**config.mk**
```make
export PLATFORM = asap7
export DESIGN_NAME = exibe_sequencia_flat
export DESIGN_NICKNAME = d
export VERILOG_FILES = /design/src/rtl/exibe_sequencia_if.sv /design/src/rtl/exibe_sequencia.sv /design/src/flat_wrapper.sv
export SDC_FILE = /design/constraint.sdc
export NUM_CORES = 1
export LEC_CHECK = 0
export ABC_AREA = 1
export BUFFER_PORTS_ARGS = -buffer_cell BUFx4_ASAP7_75t_R
export CORE_ASPECT_RATIO = 0.8
export CORE_MARGIN = 1
export CORE_UTILIZATION = 52
export CORNER = TC
export DETAILED_ROUTE_END_ITERATION = 8
export GPL_TIMING_DRIVEN = 0
export PLACE_DENSITY = 0.74
export SKIP_CTS_REPAIR_TIMING = 1
export SLEW_MARGIN = 20
export SYNTH_ARGS = -nofsm -noshare
export SYNTH_HDL_FRONTEND = slang
export SYNTH_SLANG_ARGS = --single-unit
```
**constraint.sdc**
```tcl
# times in ps, capacitances in fF
create_clock -name clock -period 330 [get_ports clock]
set_input_delay 0 -clock clock [delete_from_list [all_inputs] [get_ports clock]]
set_output_delay 0 -clock clock [all_outputs]
set_load 5 [all_outputs]
```
**src/rtl/exibe_sequencia_if.sv**
```systemverilog
// Bus between the game controller / sequence ROM and the sequence presenter.
// Start handshake: the controller raises iniciar (with limite valid in the
// same cycle); it is accepted on the first rising edge that finds the
// presenter idle (exibindo=0). Completion is a one-cycle pronto pulse, and
// exibindo drops on the following cycle.
interface exibe_sequencia_if;
    logic       iniciar;
    logic [3:0] limite;
    logic [3:0] dado_memoria;
    logic [3:0] endereco;
    logic [3:0] leds;
    logic       exibindo;
    logic       pronto;
    logic [3:0] db_estado;

    // Controller / ROM side
    modport master (
        output iniciar, limite, dado_memoria,
        input  endereco, leds, exibindo, pronto, db_estado
    );

    // Presenter side
    modport slave (
        input  iniciar, limite, dado_memoria,
        output endereco, leds, exibindo, pronto, db_estado
    );
endinterface

```
**src/rtl/exibe_sequencia.sv**
```systemverilog
// Sequence presenter: walks the sequence ROM from address 0 to lim_reg,
// showing each value on the LEDs for TEMPO_ACESO cycles followed by a blank
// gap of TEMPO_APAGADO cycles, then pulses pronto.
module exibe_sequencia #(
    parameter int TEMPO_ACESO   = 1000,
    parameter int TEMPO_APAGADO = 500
) (
    input logic              clock,
    input logic              reset,
    exibe_sequencia_if.slave bus
);

    localparam int TEMPO_MAX = (TEMPO_ACESO > TEMPO_APAGADO) ? TEMPO_ACESO : TEMPO_APAGADO;
    localparam int TW        = (TEMPO_MAX < 1) ? 1 : $clog2(TEMPO_MAX + 1);

    // Last timer value of each timed phase (timer counts 0..N-1)
    localparam logic [TW-1:0] FIM_ACESO   = TW'(TEMPO_ACESO - 1);
    localparam logic [TW-1:0] FIM_APAGADO = TW'(TEMPO_APAGADO - 1);

    typedef enum logic [3:0] {
        INICIAL = 4'd0,
        CARREGA = 4'd1,
        ACESO   = 4'd2,
        APAGADO = 4'd3,
        PROXIMO = 4'd4,
        FIM     = 4'd5
    } estado_t;

    estado_t       estado;
    logic [3:0]    endereco;
    logic [3:0]    lim_reg;
    logic [TW-1:0] timer;
    logic          exibindo;
    logic          pronto;

    // Sequencer: state, address, timer and registered status outputs
    always_ff @(posedge clock or negedge reset) begin
        if (!reset) begin
            estado   <= INICIAL;
            endereco <= 4'd0;
            lim_reg  <= 4'd0;
            timer    <= '0;
            exibindo <= 1'b0;
            pronto   <= 1'b0;
        end else begin
            pronto <= 1'b0;
            case (estado)
                INICIAL: begin
                    endereco <= 4'd0;
                    timer    <= '0;
                    if (bus.iniciar) begin
                        lim_reg  <= bus.limite;
                        exibindo <= 1'b1;
                        estado   <= CARREGA;
                    end else begin
                        exibindo <= 1'b0;
                    end
                end
                // Address already stable; this cycle lets the ROM register it
                CARREGA: begin
                    estado <= ACESO;
                end
                ACESO: begin
                    if (timer == FIM_ACESO) begin
                        timer  <= '0;
                        estado <= APAGADO;
                    end else begin
                        timer <= timer + 1'b1;
                    end
                end
                // Last-element test happens here so endereco never wraps past 15
                APAGADO: begin
                    if (timer == FIM_APAGADO) begin
                        timer <= '0;
                        if (endereco == lim_reg) begin
                            pronto <= 1'b1;
                            estado <= FIM;
                        end else begin
                            estado <= PROXIMO;
                        end
                    end else begin
                        timer <= timer + 1'b1;
                    end
                end
                PROXIMO: begin
                    endereco <= endereco + 4'd1;
                    estado   <= CARREGA;
                end
                FIM: begin
                    endereco <= 4'd0;
                    exibindo <= 1'b0;
                    estado   <= INICIAL;
                end
                default: begin
                    endereco <= 4'd0;
                    timer    <= '0;
                    exibindo <= 1'b0;
                    estado   <= INICIAL;
                end
            endcase
        end
    end

    // LEDs follow the ROM register directly while lit, blank otherwise
    always_comb begin
        bus.leds = 4'd0;
        if (estado == ACESO) begin
            bus.leds = bus.dado_memoria;
        end
    end

    assign bus.endereco  = endereco;
    assign bus.exibindo  = exibindo;
    assign bus.pronto    = pronto;
    assign bus.db_estado = estado;

endmodule

```
**src/flat_wrapper.sv**
```systemverilog
// flat-port wrapper written by rule: the top's interface ports become plain ports
module exibe_sequencia_flat 
#(
    parameter int TEMPO_ACESO   = 1000,
    parameter int TEMPO_APAGADO = 500
)
  (clock, reset, bus_iniciar, bus_limite, bus_dado_memoria, bus_endereco, bus_leds, bus_exibindo, bus_pronto, bus_db_estado);
  exibe_sequencia_if bus_i ();
  input logic clock;
  input logic reset;
  input wire logic [$bits(bus_i.iniciar)-1:0] bus_iniciar;
  input wire logic [$bits(bus_i.limite)-1:0] bus_limite;
  input wire logic [$bits(bus_i.dado_memoria)-1:0] bus_dado_memoria;
  output wire logic [$bits(bus_i.endereco)-1:0] bus_endereco;
  output wire logic [$bits(bus_i.leds)-1:0] bus_leds;
  output wire logic [$bits(bus_i.exibindo)-1:0] bus_exibindo;
  output wire logic [$bits(bus_i.pronto)-1:0] bus_pronto;
  output wire logic [$bits(bus_i.db_estado)-1:0] bus_db_estado;
  assign bus_i.iniciar = bus_iniciar;
  assign bus_i.limite = bus_limite;
  assign bus_i.dado_memoria = bus_dado_memoria;
  assign bus_endereco = bus_i.endereco;
  assign bus_leds = bus_i.leds;
  assign bus_exibindo = bus_i.exibindo;
  assign bus_pronto = bus_i.pronto;
  assign bus_db_estado = bus_i.db_estado;
  exibe_sequencia #(.TEMPO_ACESO(TEMPO_ACESO), .TEMPO_APAGADO(TEMPO_APAGADO)) u_core (.clock(clock), .reset(reset), .bus(bus_i));
endmodule
```
* Yosys cells after proc, flatten, opt, wreduce, memory -nomap -nowiden
Index checks and enable logic that the tools add are counted.
Word-level totals: output and inout port bits 14, word-level logic and storage cells 40, flip-flop bits (word level) 24, input port bits 11
Cells by class: equality and inequality tests 11, reduce and logical (&&, ||, !) cells 6, $add $sub $neg 2, mux-type cells 15
Operators with widths (number):
- 10-bit one-hot mux with 3 select lines | 1
- 10-bit 2-to-1 mux | 2
- 4-bit one-hot mux with 5 select lines | 1
- 4-bit 2-to-1 mux | 4
- 10-bit by 1-bit adder with 10-bit output, second input constant | 1
- 10-bit == test, second input constant | 1
- 10-bit by 9-bit == test with 1-bit output, second input constant | 1
- 4-bit by 2-bit == test with 1-bit output, second input constant | 2
- 4-bit by 3-bit == test with 1-bit output, second input constant | 2
- 4-bit one-hot mux with 2 select lines | 1
- 3-bit OR reduction | 2
- 1-bit 2-to-1 mux | 5
- 4-bit by 1-bit adder with 4-bit output, second input constant | 1
- 4-bit by 1-bit == test with 1-bit output, second input constant | 1
- 4-bit == test | 1
- 4-bit logical NOT | 1
- 2-bit by 1-bit != test with 1-bit output, second input constant | 2
- 4-bit OR reduction | 1
- 3-bit AND reduction | 1
- 2-bit != test, second input constant | 1
- 1-bit one-hot mux with 2 select lines | 1
- 2-bit AND reduction | 1

* Depth between registers and ports, before layout
Gate-level depths: netlist (run 1).
depth after elaboration 4, depth in mapped cells 7, mapped depth without buffers 7

* Worst setup path before layout (run 1)
Ideal clock, no wire load.
kind reg2reg, from register u_core.estado[0] (netlist: u_core.bus.db_estado[0]), to register u_core.timer[9], path slack 92.7 ps, stages on the path, launching flop included 7, data arrival time 211.9 ps, path buffers 0, clock period less this slack 237.3 ps, required time 304.5 ps, library setup time 25.5 ps, cell sequence DFFASRHQNx1 -> INVx2 -> AND3x4 -> OAI21x1 -> NAND2x2 -> NAND2x1 -> OAI21x1
Between the ends: longest elaborated chain between the ends 3, elaborated cells between the ends (all ways) 7, classes of those cells eq/ne: 5; mux: 1; reduce/logical: 1
RTL lines:
- start, declared | line exibe_sequencia.sv:29 | estado_t estado;
- start signal, assigned | line exibe_sequencia.sv:39 | estado <= INICIAL;
- start signal, assigned | line exibe_sequencia.sv:54 | estado <= CARREGA;
- start signal, assigned | line exibe_sequencia.sv:61 | estado <= ACESO;
- 4-bit by 3-bit == test with 1-bit output or 4-bit by 1-bit == test with 1-bit output (tied branches) | line exibe_sequencia.sv:47 | case (estado)
- 3-bit OR reduction (no source line)
- 10-bit one-hot mux with 3 select lines | line exibe_sequencia.sv:47
- end signal, assigned | line exibe_sequencia.sv:68 | timer <= timer + 1'b1;
- end signal, assigned | line exibe_sequencia.sv:82 | timer <= timer + 1'b1;
- end, declared | line exibe_sequencia.sv:32 | logic [TW-1:0] timer;
Parallel ways exist; a longest one is shown, timed or not. A chain may end at the register's enable or synchronous reset.

* Final worst setup path (run 1)
from register u_core.estado[2] (netlist: u_core.bus.db_estado[2]), to output port bus_leds[3]
Between the ends: longest elaborated chain between the ends 2
RTL lines:
- 4-bit by 2-bit == test with 1-bit output | line exibe_sequencia.sv:107 | if (estado == ACESO) begin
- 4-bit 2-to-1 mux | line exibe_sequencia.sv:107
- end, declared | line flat_wrapper.sv:15 | output wire logic [$bits(bus_i.leds)-1:0] bus_leds;
Every way passes these cells.

==> reports/results.txt, run 1 <==
outcome: finished clean
Clock Power Share: 36.7%
clock buffer depth: 2
CP Max Fanout: 5
slack of the critical path: 64.2 ps
count leader, synth: DFFASRHQNx1
vias per inst: 5.76
initial core utilization: 55.2%
share of cells above drive strength 1: 40.5%
largest net degree at the start of global routing: 24
synth cell count leaders: DFFASRHQNx1, NOR2x1, INVx1
Most used DFF post-synth: DFFASRHQNx1
CTS tree: done
Worst Path Required: 330 ps
# H-tree levels: 1
Routability Congestion: 0.497
min cycle time layout: 266 ps
RSZ-0062 raised after global routing: no
wire per inst: 1.44 um
CP max stage delay: 86 ps
Worst Setup Start Kind: flop
count of warnings emitted by yosys: 1
largest cells by area after synthesis: DFFASRHQNx1, NOR2x1, AO21x1
sw power: 0.0000317 W
Slew @ Worst Pin: 99.0 ps
DRC viols: 0
Skew-Pair Late Insertion Delay: 49 ps
clock root buffer: BUFx2
Chip Height: 7.69 um
gr usage total: 6.45%
pre-CTS WS: 74.2 ps
Sw Ratio: 31.0%
asr flop ratio synth: 100%
fin crit share: 80.5%
Slowest cell on crit path: DFFASRHQNx1
Final Max Slew Viols: 0
area of the core: 38.2 um2
Final setup violation count: 0
nets: 217
Clock Sinks: 23
placed cell area: 25.5 um2
drt initial violations: 20
max reg flops: 10
Seq/Total Area, Yosys: 41.4%
iteration count of the initial detailed-routing pass: 2
worst relative slew slack: 69.1%
global-route wire length before repair: 566 um
power share of the combinational group: 12.6%
Critical Path AT: 266 ps
die area: 70.1 um2
antenna-violating nets left: 0
fillers: 200
Die X: 9.12 um
Antenna diodes: 0
VDD IR max: 1.55 mV
IO Count: 25
endpoints failing hold: 0
worst hold path class: primary input to flop
internal power: 0.0000706 W
Hold WS: 5.22 ps
crit-path cells: NAND2x1 -> NOR2x1 -> AND2x2 -> BUFx4
Clock Skews: 5.82 ps
grt ovf: 0
number of buffers inserted during clock tree synthesis: 3
leakage power: 24.0 nW
post-DP HPWL: 278 um
critical path class: flop to primary output
flops & latches, synth: 23
Synth area leader: DFFASRHQNx1
area growth from synthesis to layout: 26.4%
Gate Count Post-Synth: 145
Avg Cell Area, Syn: 0.145 um2
row count: 20
final wirelength: 354 um
post-synth top area share: 41.4%
Power, Total: 0.000102 W
vias in the first global route: 1266
final non-filler cell area: 26.6 um2
max-cap viol count: 0
r2r setup slk: 69 ps
vias post-DR: 1411
Flop pwr share: 50.7%
IO Port Bufs: 23
Crit. End Element: primary output
setup tns final: 0 ps
Post-Synthesis Cell Area: 21.1 um2
Cell variety after synth: 33
pwr dens: 3840 nW/um2
fmax: 3760 MHz
CTS clk-pin slew, worst paths: 41 ps
==> power groups by stage <==
stage | combinational (W) | sequential, W | clock, W
after detailed placement | 0.0000108 | 0.0000539 | 0
after global placement | 0.0000107 | 0.0000539 | 0
after floorplan | 0.00000463 | 0.0000539 | 0
after global routing | 0.0000135 | 0.0000518 | 0.0000402
final | 0.0000129 | 0.0000518 | 0.0000375
after CTS | 0.0000108 | 0.0000518 | 0.0000384
==> layout by cell type (no fill, tap or decap) <==
| master | count |
|---|---|
| AO21x1 | 11 |
| AND3x2 | 1 |
| NAND2x1 | 9 |
| NAND3x1 | 3 |
| OR3x1 | 1 |
| AND2x4 | 1 |
| BUFx4 | 23 |
| NOR2x1 | 16 |
| AO32x1 | 2 |
| AOI21x1 | 1 |
| INVx3 | 1 |
| AO21x2 | 3 |
| XOR2x2 | 4 |
| XOR2x1 | 2 |
| AND3x4 | 1 |
| INVx8 | 1 |
| AND3x1 | 7 |
| INVx1 | 13 |
| DFFASRHQNx1 | 23 |
| TIEHIx1 | 23 |
| AND2x2 | 10 |
| OR2x2 | 3 |
| OAI21x1 | 6 |
| NAND2x2 | 4 |
| NOR2x2 | 3 |
| TIELOx1 | 1 |
| OA21x2 | 4 |
| BUFx2 | 16 |
| BUFx3 | 1 |
| OAI22x1 | 3 |
| BUFx12f | 1 |
| INVx2 | 2 |
| XNOR2x2 | 4 |
| NOR3x1 | 1 |
==> cells by family (layout without fill, tap and decap cells) <==
family                 count (synthesis)  in the layout  synth area share (%)
AO/OA/AOI/OAI                         30             30                  15.0
XOR/XNOR                              10             10                  7.75
buffers and inverters                 20             58                  6.30
flip-flops                            23             23                  41.4
other                                  2             24                 0.415
AND/OR/NAND/NOR                       60             60                  29.1
==> layout make-up <==
type	count	area [um2]	share of cell area (%)
Tie cell	24	1.05	3.94
Timing Repair Buffer	34	3.15	11.8
Inverter	17	0.904	3.39
Clock buffer	4	0.292	1.09
Buffer	3	0.423	1.59
Multi-Input combinational cell	100	10.9	41.1
Sequential cell	23	8.72	32.7
Tap cell	40	1.17	4.38
==> through the flow <==
step | utilization, % | instances
2_1_floorplan | - | 167
3_3_place_gp | 66.9 | 230
3_5_place_dp | 66.9 | 230
4_1_cts | 67.6 | 234
5_1_grt | 69.7 | 245
6_report | 69.7 | 245
==> path summary, 6_finish.rpt <==
| kind | from | end | cells after the start |
|---|---|---|---|
| setup / recovery | u_core.bus.db_estado[2] | bus_leds[3] | 4 |
| hold / removal | bus_limite[1] | u_core.lim_reg[1] | 4 |
| setup reg to reg | u_core.timer[7] | u_core.timer[3] | 5 |
| hold reg to reg | u_core.bus.exibindo | u_core.bus.exibindo | 2 |
| max in group asynchronous | reset | u_core.bus.endereco[1] | 4 |
| min in group asynchronous | reset | u_core.timer[4] | 4 |
==> critical path, delay by kind of cell (launching register included) <==
family	cells	cell delay (ps)
and+or+nand+nor	3	99
DFF	1	86
buffers and inverters	1	30
==> per-layer routing <==
metal / track usage (%) / routed length (um) / share of wire (%) / vias to the layer above
M3: 12.1 / 171 / 48 / 61
M7: 0 / 0 / 0 / -
M5: 1.25 / 7 / 2.0 / 0
M2: 15.6 / 142 / 40 / 781
M6: 0 / 0 / 0 / 0
M1: - / - / - / 556
M4: 2.76 / 34 / 9.6 / 13
No activity file was read; power rests on OpenSTA's default activity.
==> run 2: changes to the inputs <==
clock period = 260 ps   (was 330 ps; I/O delays follow)
==> run 2 against run 1 <==
Net effect:
- worst hold slack improved by 0.080 ps
- worst setup slack worse by 61 ps
- clock-buffer cell count unchanged
- die area stayed put
- critical path type is now flop to flop
- largest cell class unchanged
==> reports/results.txt, run 2 (synthesis gave the netlist of run 1 again) <==
Antenna diodes: 0 (unchanged)
Final Max Slew Viols: 0 (unchanged)
fmax: 3890 MHz
area of the core: 38.2 um2 (unchanged)
internal power: 0.0000895 W (was 0.0000706 W)
Worst Path Required: 293 ps (was 330 ps)
die area: 70.1 um2 (unchanged)
M2 WL: 146 um (was 142 um)
Chip Height: 7.69 um (unchanged)
Clock Skews: 5.87 ps (was 5.82 ps)
critical path class: flop to flop (was flop to primary output)
Flop pwr share: 50.7% (about the same)
row count: 20 (unchanged)
Worst Setup Start Kind: flop (unchanged)
gr usage total: 6.45% (unchanged)
Die X: 9.12 um (unchanged)
crit path from: u_core.timer[7] (was u_core.bus.db_estado[2])
Crit. End Element: flop (was primary output)
fin crit share: 98.8%
Slew @ Worst Pin: 98.1 ps (was 99.0 ps)
largest net degree at the start of global routing: 24 (unchanged)
Final setup violation count: 0 (unchanged)
Critical Path AT: 290 ps (was 266 ps)
clock root buffer: BUFx2 (unchanged)
sw power: 0.0000402 W (was 0.0000317 W)
vias post-DR: 1431 (was 1411)
VDD IR max: 1.96 mV (was 1.55 mV)
Clock Sinks: 23 (unchanged)
max reg flops: 10 (unchanged)
grt ovf: 0 (unchanged)
Skew-Pair Late Insertion Delay: 50 ps (was 49 ps)
worst hold start: bus_limite[1] (unchanged)
initial core utilization: 55.2% (unchanged)
IO Port Bufs: 23 (unchanged)
worst hold path class: primary input to flop (unchanged)
CP Max Fanout: 6 (was 5)
M4 WL: 30 um (was 34 um)
vias in the first global route: 1266 (unchanged)
clock buffer depth: 2 (unchanged)
final wirelength: 361 um (was 354 um)
CTS tree: done (unchanged)
wire per inst: 1.43 um (was 1.44 um)
max-cap viol count: 0 (unchanged)
Routability Congestion: 0.497 (unchanged)
number of buffers inserted during clock tree synthesis: 3 (unchanged)
iteration count of the initial detailed-routing pass: 3 (was 2)
most frequent cells in the layout: BUFx4, DFFASRHQNx1, TIEHIx1, NOR2x1, BUFx2 (unchanged)
Sw Ratio: 31.0% (about the same)
nets: 224 (was 217)
worst relative slew slack: 69.4% (was 69.1%)
min cycle time layout: 257 ps
endpoints failing hold: 0 (unchanged)
outcome: finished clean (unchanged)
antenna-violating nets left: 0 (unchanged)
Clock Power Share: 36.7% (about the same)
share of cells above drive strength 1: 42.5% (was 40.5%)
pre-CTS WS: 4.17 ps (was 74.2 ps)
leakage power: 25.5 nW (was 24.0 nW)
RSZ-0062 raised after global routing: no (unchanged)
drt initial violations: 20 (unchanged)
WL M3: 177 um (was 171 um)
CTS clk-pin slew, worst paths: 41 ps (about the same)
power share of the combinational group: 12.6% (about the same)
# H-tree levels: 1 (unchanged)
area growth from synthesis to layout: 29.3% (was 26.4%)
vias per inst: 5.68 (was 5.76)
IO Count: 25 (unchanged)
pwr dens: 4760 nW/um2 (was 3840 nW/um2)
post-DP HPWL: 278 um (unchanged)
reg2reg start: u_core.timer[7] (unchanged)
slack of the critical path: 3.14 ps (was 64.2 ps)
DRC viols: 0 (unchanged)
Hold WS: 5.29 ps (was 5.22 ps)
global-route wire length before repair: 566 um (unchanged)
-- run 2: cell count changes in the layout (fill, tap and decap cells not counted), sizes merged --
| cell | previous run | this run |
|---|---|---|
| BUF | 41 | 48 |
-- run 2: power by group through the flow --
stage               registers (W)  clock network, W    logic, W
floorplan               0.0000684                 0  0.00000587
global placement        0.0000684                 0   0.0000136
detailed placement      0.0000684                 0   0.0000137
CTS                     0.0000658         0.0000487   0.0000137
global route            0.0000658         0.0000511   0.0000172
finish                  0.0000658         0.0000476   0.0000164
-- run 2: final timing paths --
kind	depth (start not counted)	end	slack, ps
max	5	u_core.timer[3]	3
min	4	u_core.lim_reg[1]	5
max reg2reg	5	u_core.timer[3]	3
min reg2reg	2	u_core.bus.exibindo	67
max in group asynchronous	4	u_core.bus.endereco[1]	222
min in group asynchronous	4	u_core.timer[4]	9
-- run 2: layout make-up --
cell class | count | area [um2]
fillers | 204 | 10.9
flip-flops and latches | 23 | 8.72
well taps | 40 | 1.17
plain buffers | 3 | 0.423
multi-input cells | 100 | 10.9
tie cells | 24 | 1.05
inverters | 17 | 0.904
clock buffers | 4 | 0.292
repair buffers | 41 | 3.76
-- run 2: critical path, cell delays in order (launching register included) --
cell	delay, ps
DFFASRHQNx1	87
NOR2x1	31
NAND3x1	30
OAI21x1	29
NAND2x2	32
OA21x2	28
-- run 2: layer usage --
layer / part of all wire, % / track usage (%) / vias to the layer above
M7: 0 / 0 / -
M6: 0 / 0 / 0
M5: 1.7 / 1.25 / 0
M4: 8.3 / 2.76 / 12
M3: 49 / 12.1 / 57
M2: 40 / 15.6 / 792
M1: - / - / 570
-- run 2: through the flow --
step | power, W | util [%] | instances | cell area [um2] | setup TNS (ps)
2_1_floorplan | 0.0000743 | - | 167 | 22.0 | 0
3_3_place_gp | 0.0000820 | 66.9 | 230 | 25.5 | 0
3_5_place_dp | 0.0000821 | 66.9 | 230 | 25.5 | 0
4_1_cts | 0.000128 | 67.6 | 234 | 25.8 | -27.6
5_1_grt | 0.000134 | 71.3 | 252 | 27.3 | 0
6_report | 0.000130 | 71.3 | 252 | 27.3 | 0
==> run 3: changes to the inputs <==
BUFFER_PORTS_ARGS = unset   (was -buffer_cell BUFx4_ASAP7_75t_R)
DONT_BUFFER_PORTS = 1   (was unset)
PLACE_DENSITY = 0.69   (was 0.74)
==> run 3 against run 2 <==
Net effect:
- die area stayed put
- cell area fell by 6.6%
- via count down 3.1%
- non-clock buffer count fell by 15
- critical path type unchanged
- critical endpoint is now u_core.timer[2]
- largest power group unchanged
==> reports/results.txt, run 3 (synthesis gave the netlist of run 1 again) <==
leakage power: 22.3 nW (was 25.5 nW)
pwr dens: 4910 nW/um2 (was 4760 nW/um2)
outcome: finished clean (unchanged)
max reg flops: 10 (unchanged)
fin crit share: 97.4% (was 98.8%)
CTS tree: done (unchanged)
global-route wire length before repair: 530 um (was 566 um)
Routability Congestion: 0.542 (was 0.497)
most common cell after layout, fill and taps aside: BUFx2
worst relative slew slack: 66.5% (was 69.4%)
Chip Height: 7.69 um (unchanged)
setup tns final: 0 ps (unchanged)
die area: 70.1 um2 (unchanged)
worst hold path class: primary input to flop (unchanged)
storage element area: 8.72 um2 (unchanged)
Critical Path AT: 286 ps (was 290 ps)
r2r setup slk: 7 ps (was 3 ps)
cell count after placement: 207 (was 230)
non-filler cells, final: 237 (was 252)
Slew @ Worst Pin: 107 ps (was 98.1 ps)
final wirelength: 350 um (was 361 um)
Hold EP: u_core.bus.db_estado[2] (was u_core.lim_reg[1])
Worst Path Required: 293 ps (about the same)
gr usage total: 6.06% (was 6.45%)
vias per inst: 5.85 (was 5.68)
critical path class: flop to flop (unchanged)
clock root buffer: BUFx2 (unchanged)
initial core utilization: 55.2% (unchanged)
# H-tree levels: 1 (unchanged)
IO Port Bufs: 0 (was 23)
Final Max Slew Viols: 0 (unchanged)
fillers: 200 (was 204)
Slowest cell on crit path: DFFASRHQNx1 (unchanged)
most frequent cells in the layout: BUFx2, DFFASRHQNx1, TIEHIx1, NOR2x1, INVx1 (was BUFx4, DFFASRHQNx1, TIEHIx1, NOR2x1, BUFx2)
min cycle time layout: 253 ps (was 257 ps)
area growth from synthesis to layout: 20.8% (was 29.3%)
fmax: 3950 MHz (was 3890 MHz)
Worst Setup Start Kind: flop (unchanged)
post-DP HPWL: 256 um (was 278 um)
max-cap viol count: 0 (unchanged)
row count: 20 (unchanged)
Skew-Pair Late Insertion Delay: 48 ps (was 50 ps)
Antenna diodes: 0 (unchanged)
FF-to-FF path depth: 5 (unchanged)
VDD IR max: 2.23 mV (was 1.96 mV)
hold path depth: 3 (was 4)
clock buffer depth: 2 (unchanged)
area of the core: 38.2 um2 (unchanged)
number of buffers inserted during clock tree synthesis: 3 (unchanged)
drt initial violations: 22 (was 20)
Die X: 9.12 um (unchanged)
Hold WS: 4.07 ps (was 5.29 ps)
Finished Core Util: 66.6% (was 71.3%)
slack of the critical path: 6.88 ps (was 3.14 ps)
CTS clk-pin slew, worst paths: 39 ps (was 41 ps)
iteration count of the initial detailed-routing pass: 2 (was 3)
nets: 209 (was 224)
worst hold start: bus_iniciar (was bus_limite[1])
share of cells above drive strength 1: 38.1% (was 42.5%)
reg2reg start: u_core.bus.db_estado[0] (was u_core.timer[7])
Crit. End Element: flop (unchanged)
DRC viols: 0 (unchanged)
vias post-DR: 1386 (was 1431)
RSZ-0062 raised after global routing: no (unchanged)
wire per inst: 1.48 um (was 1.43 um)
CP max stage delay: 87 ps (about the same)
Reg2Reg Capture Point: u_core.timer[2] (was u_core.timer[3])
antenna-violating nets left: 0 (unchanged)
endpoints failing hold: 0 (unchanged)
IO Count: 25 (unchanged)
largest net degree at the start of global routing: 24 (unchanged)
Multi-input gate area: 10.9 um2 (unchanged)
crit-path cells: INVx2 -> AND3x4 -> OAI21x1 -> NAND2x2 -> OA21x2 (was NOR2x1 -> NAND3x1 -> OAI21x1 -> NAND2x2 -> OA21x2)
pre-CTS WS: 7.62 ps (was 4.17 ps)
CP Max Fanout: 6 (unchanged)
Clock Sinks: 23 (unchanged)
Clock Skews: 4.86 ps (was 5.87 ps)
vias in the first global route: 1159 (was 1266)
Final setup violation count: 0 (unchanged)
grt ovf: 0 (unchanged)
[run 3: cell count changes in the layout (fill, tap and decap cells not counted), sizes merged]
cell  delta
BUF     -15
[run 3: where the power goes]
| group | switching (W) | internal (W) |
|---|---|---|
| registers | 0 | 0.0000658 |
| clock network | 0.0000309 | 0.0000158 |
| logic | 0.00000801 | 0.00000440 |
| total | 0.0000389 | 0.0000860 |
[run 3: final cells by class]
cell class                 instances  area share [%]
multi-input combinational        100            43.0
timing repair buffer              26            7.73
sequential                        23            34.2
buffer                             3            1.66
tap                               40            4.58
tie                               24            4.12
clock buffer                       4            1.15
inverter                          17            3.55
[run 3: worst max-delay path: cells and delay by family (launching register included)]
family,cells,cell delay [ps]
DFF,1,87
and+or+nand+nor,2,63
AOI/OAI and AO/OA,2,53
buffers and inverters,1,32
[run 3: worst max-delay path by stage]
stage / startpoint / endpoint / slack (ps) / depth (start not counted)
after global routing: u_core.bus.db_estado[0] / u_core.timer[3] / 0.6 / 5
after floorplan: u_core.bus.db_estado[0] / u_core.timer[9] / 23 / 6
after global placement: u_core.timer[7] / u_core.timer[9] / 11 / 6
final: u_core.bus.db_estado[0] / u_core.timer[2] / 7 / 5
after detailed placement: u_core.bus.db_estado[0] / u_core.timer[9] / 8 / 6
after CTS: u_core.timer[0] / u_core.timer[7] / 4 / 6
[run 3: per-stage QoR]
stage | total power, W | area, um2
global placement | 0.0000744 | 23.2
floorplan | 0.0000743 | 22.0
global route | 0.000129 | 25.5
detailed placement | 0.0000744 | 23.2
CTS | 0.000120 | 23.5
finish | 0.000125 | 25.5
[run 3: metal layers]
layer  vias up  routed length (um)  global-route usage (%)  share of wire [%]
M3          72                 159                    10.8                 45
M2         763                 141                    14.6                 40
M6           0                   0                       0                  0
M4          11                  44                    3.37                 13
M5           0                   5                    1.12                1.4
M1         540                   -                       -                  -
M7           -                   0                       0                  0
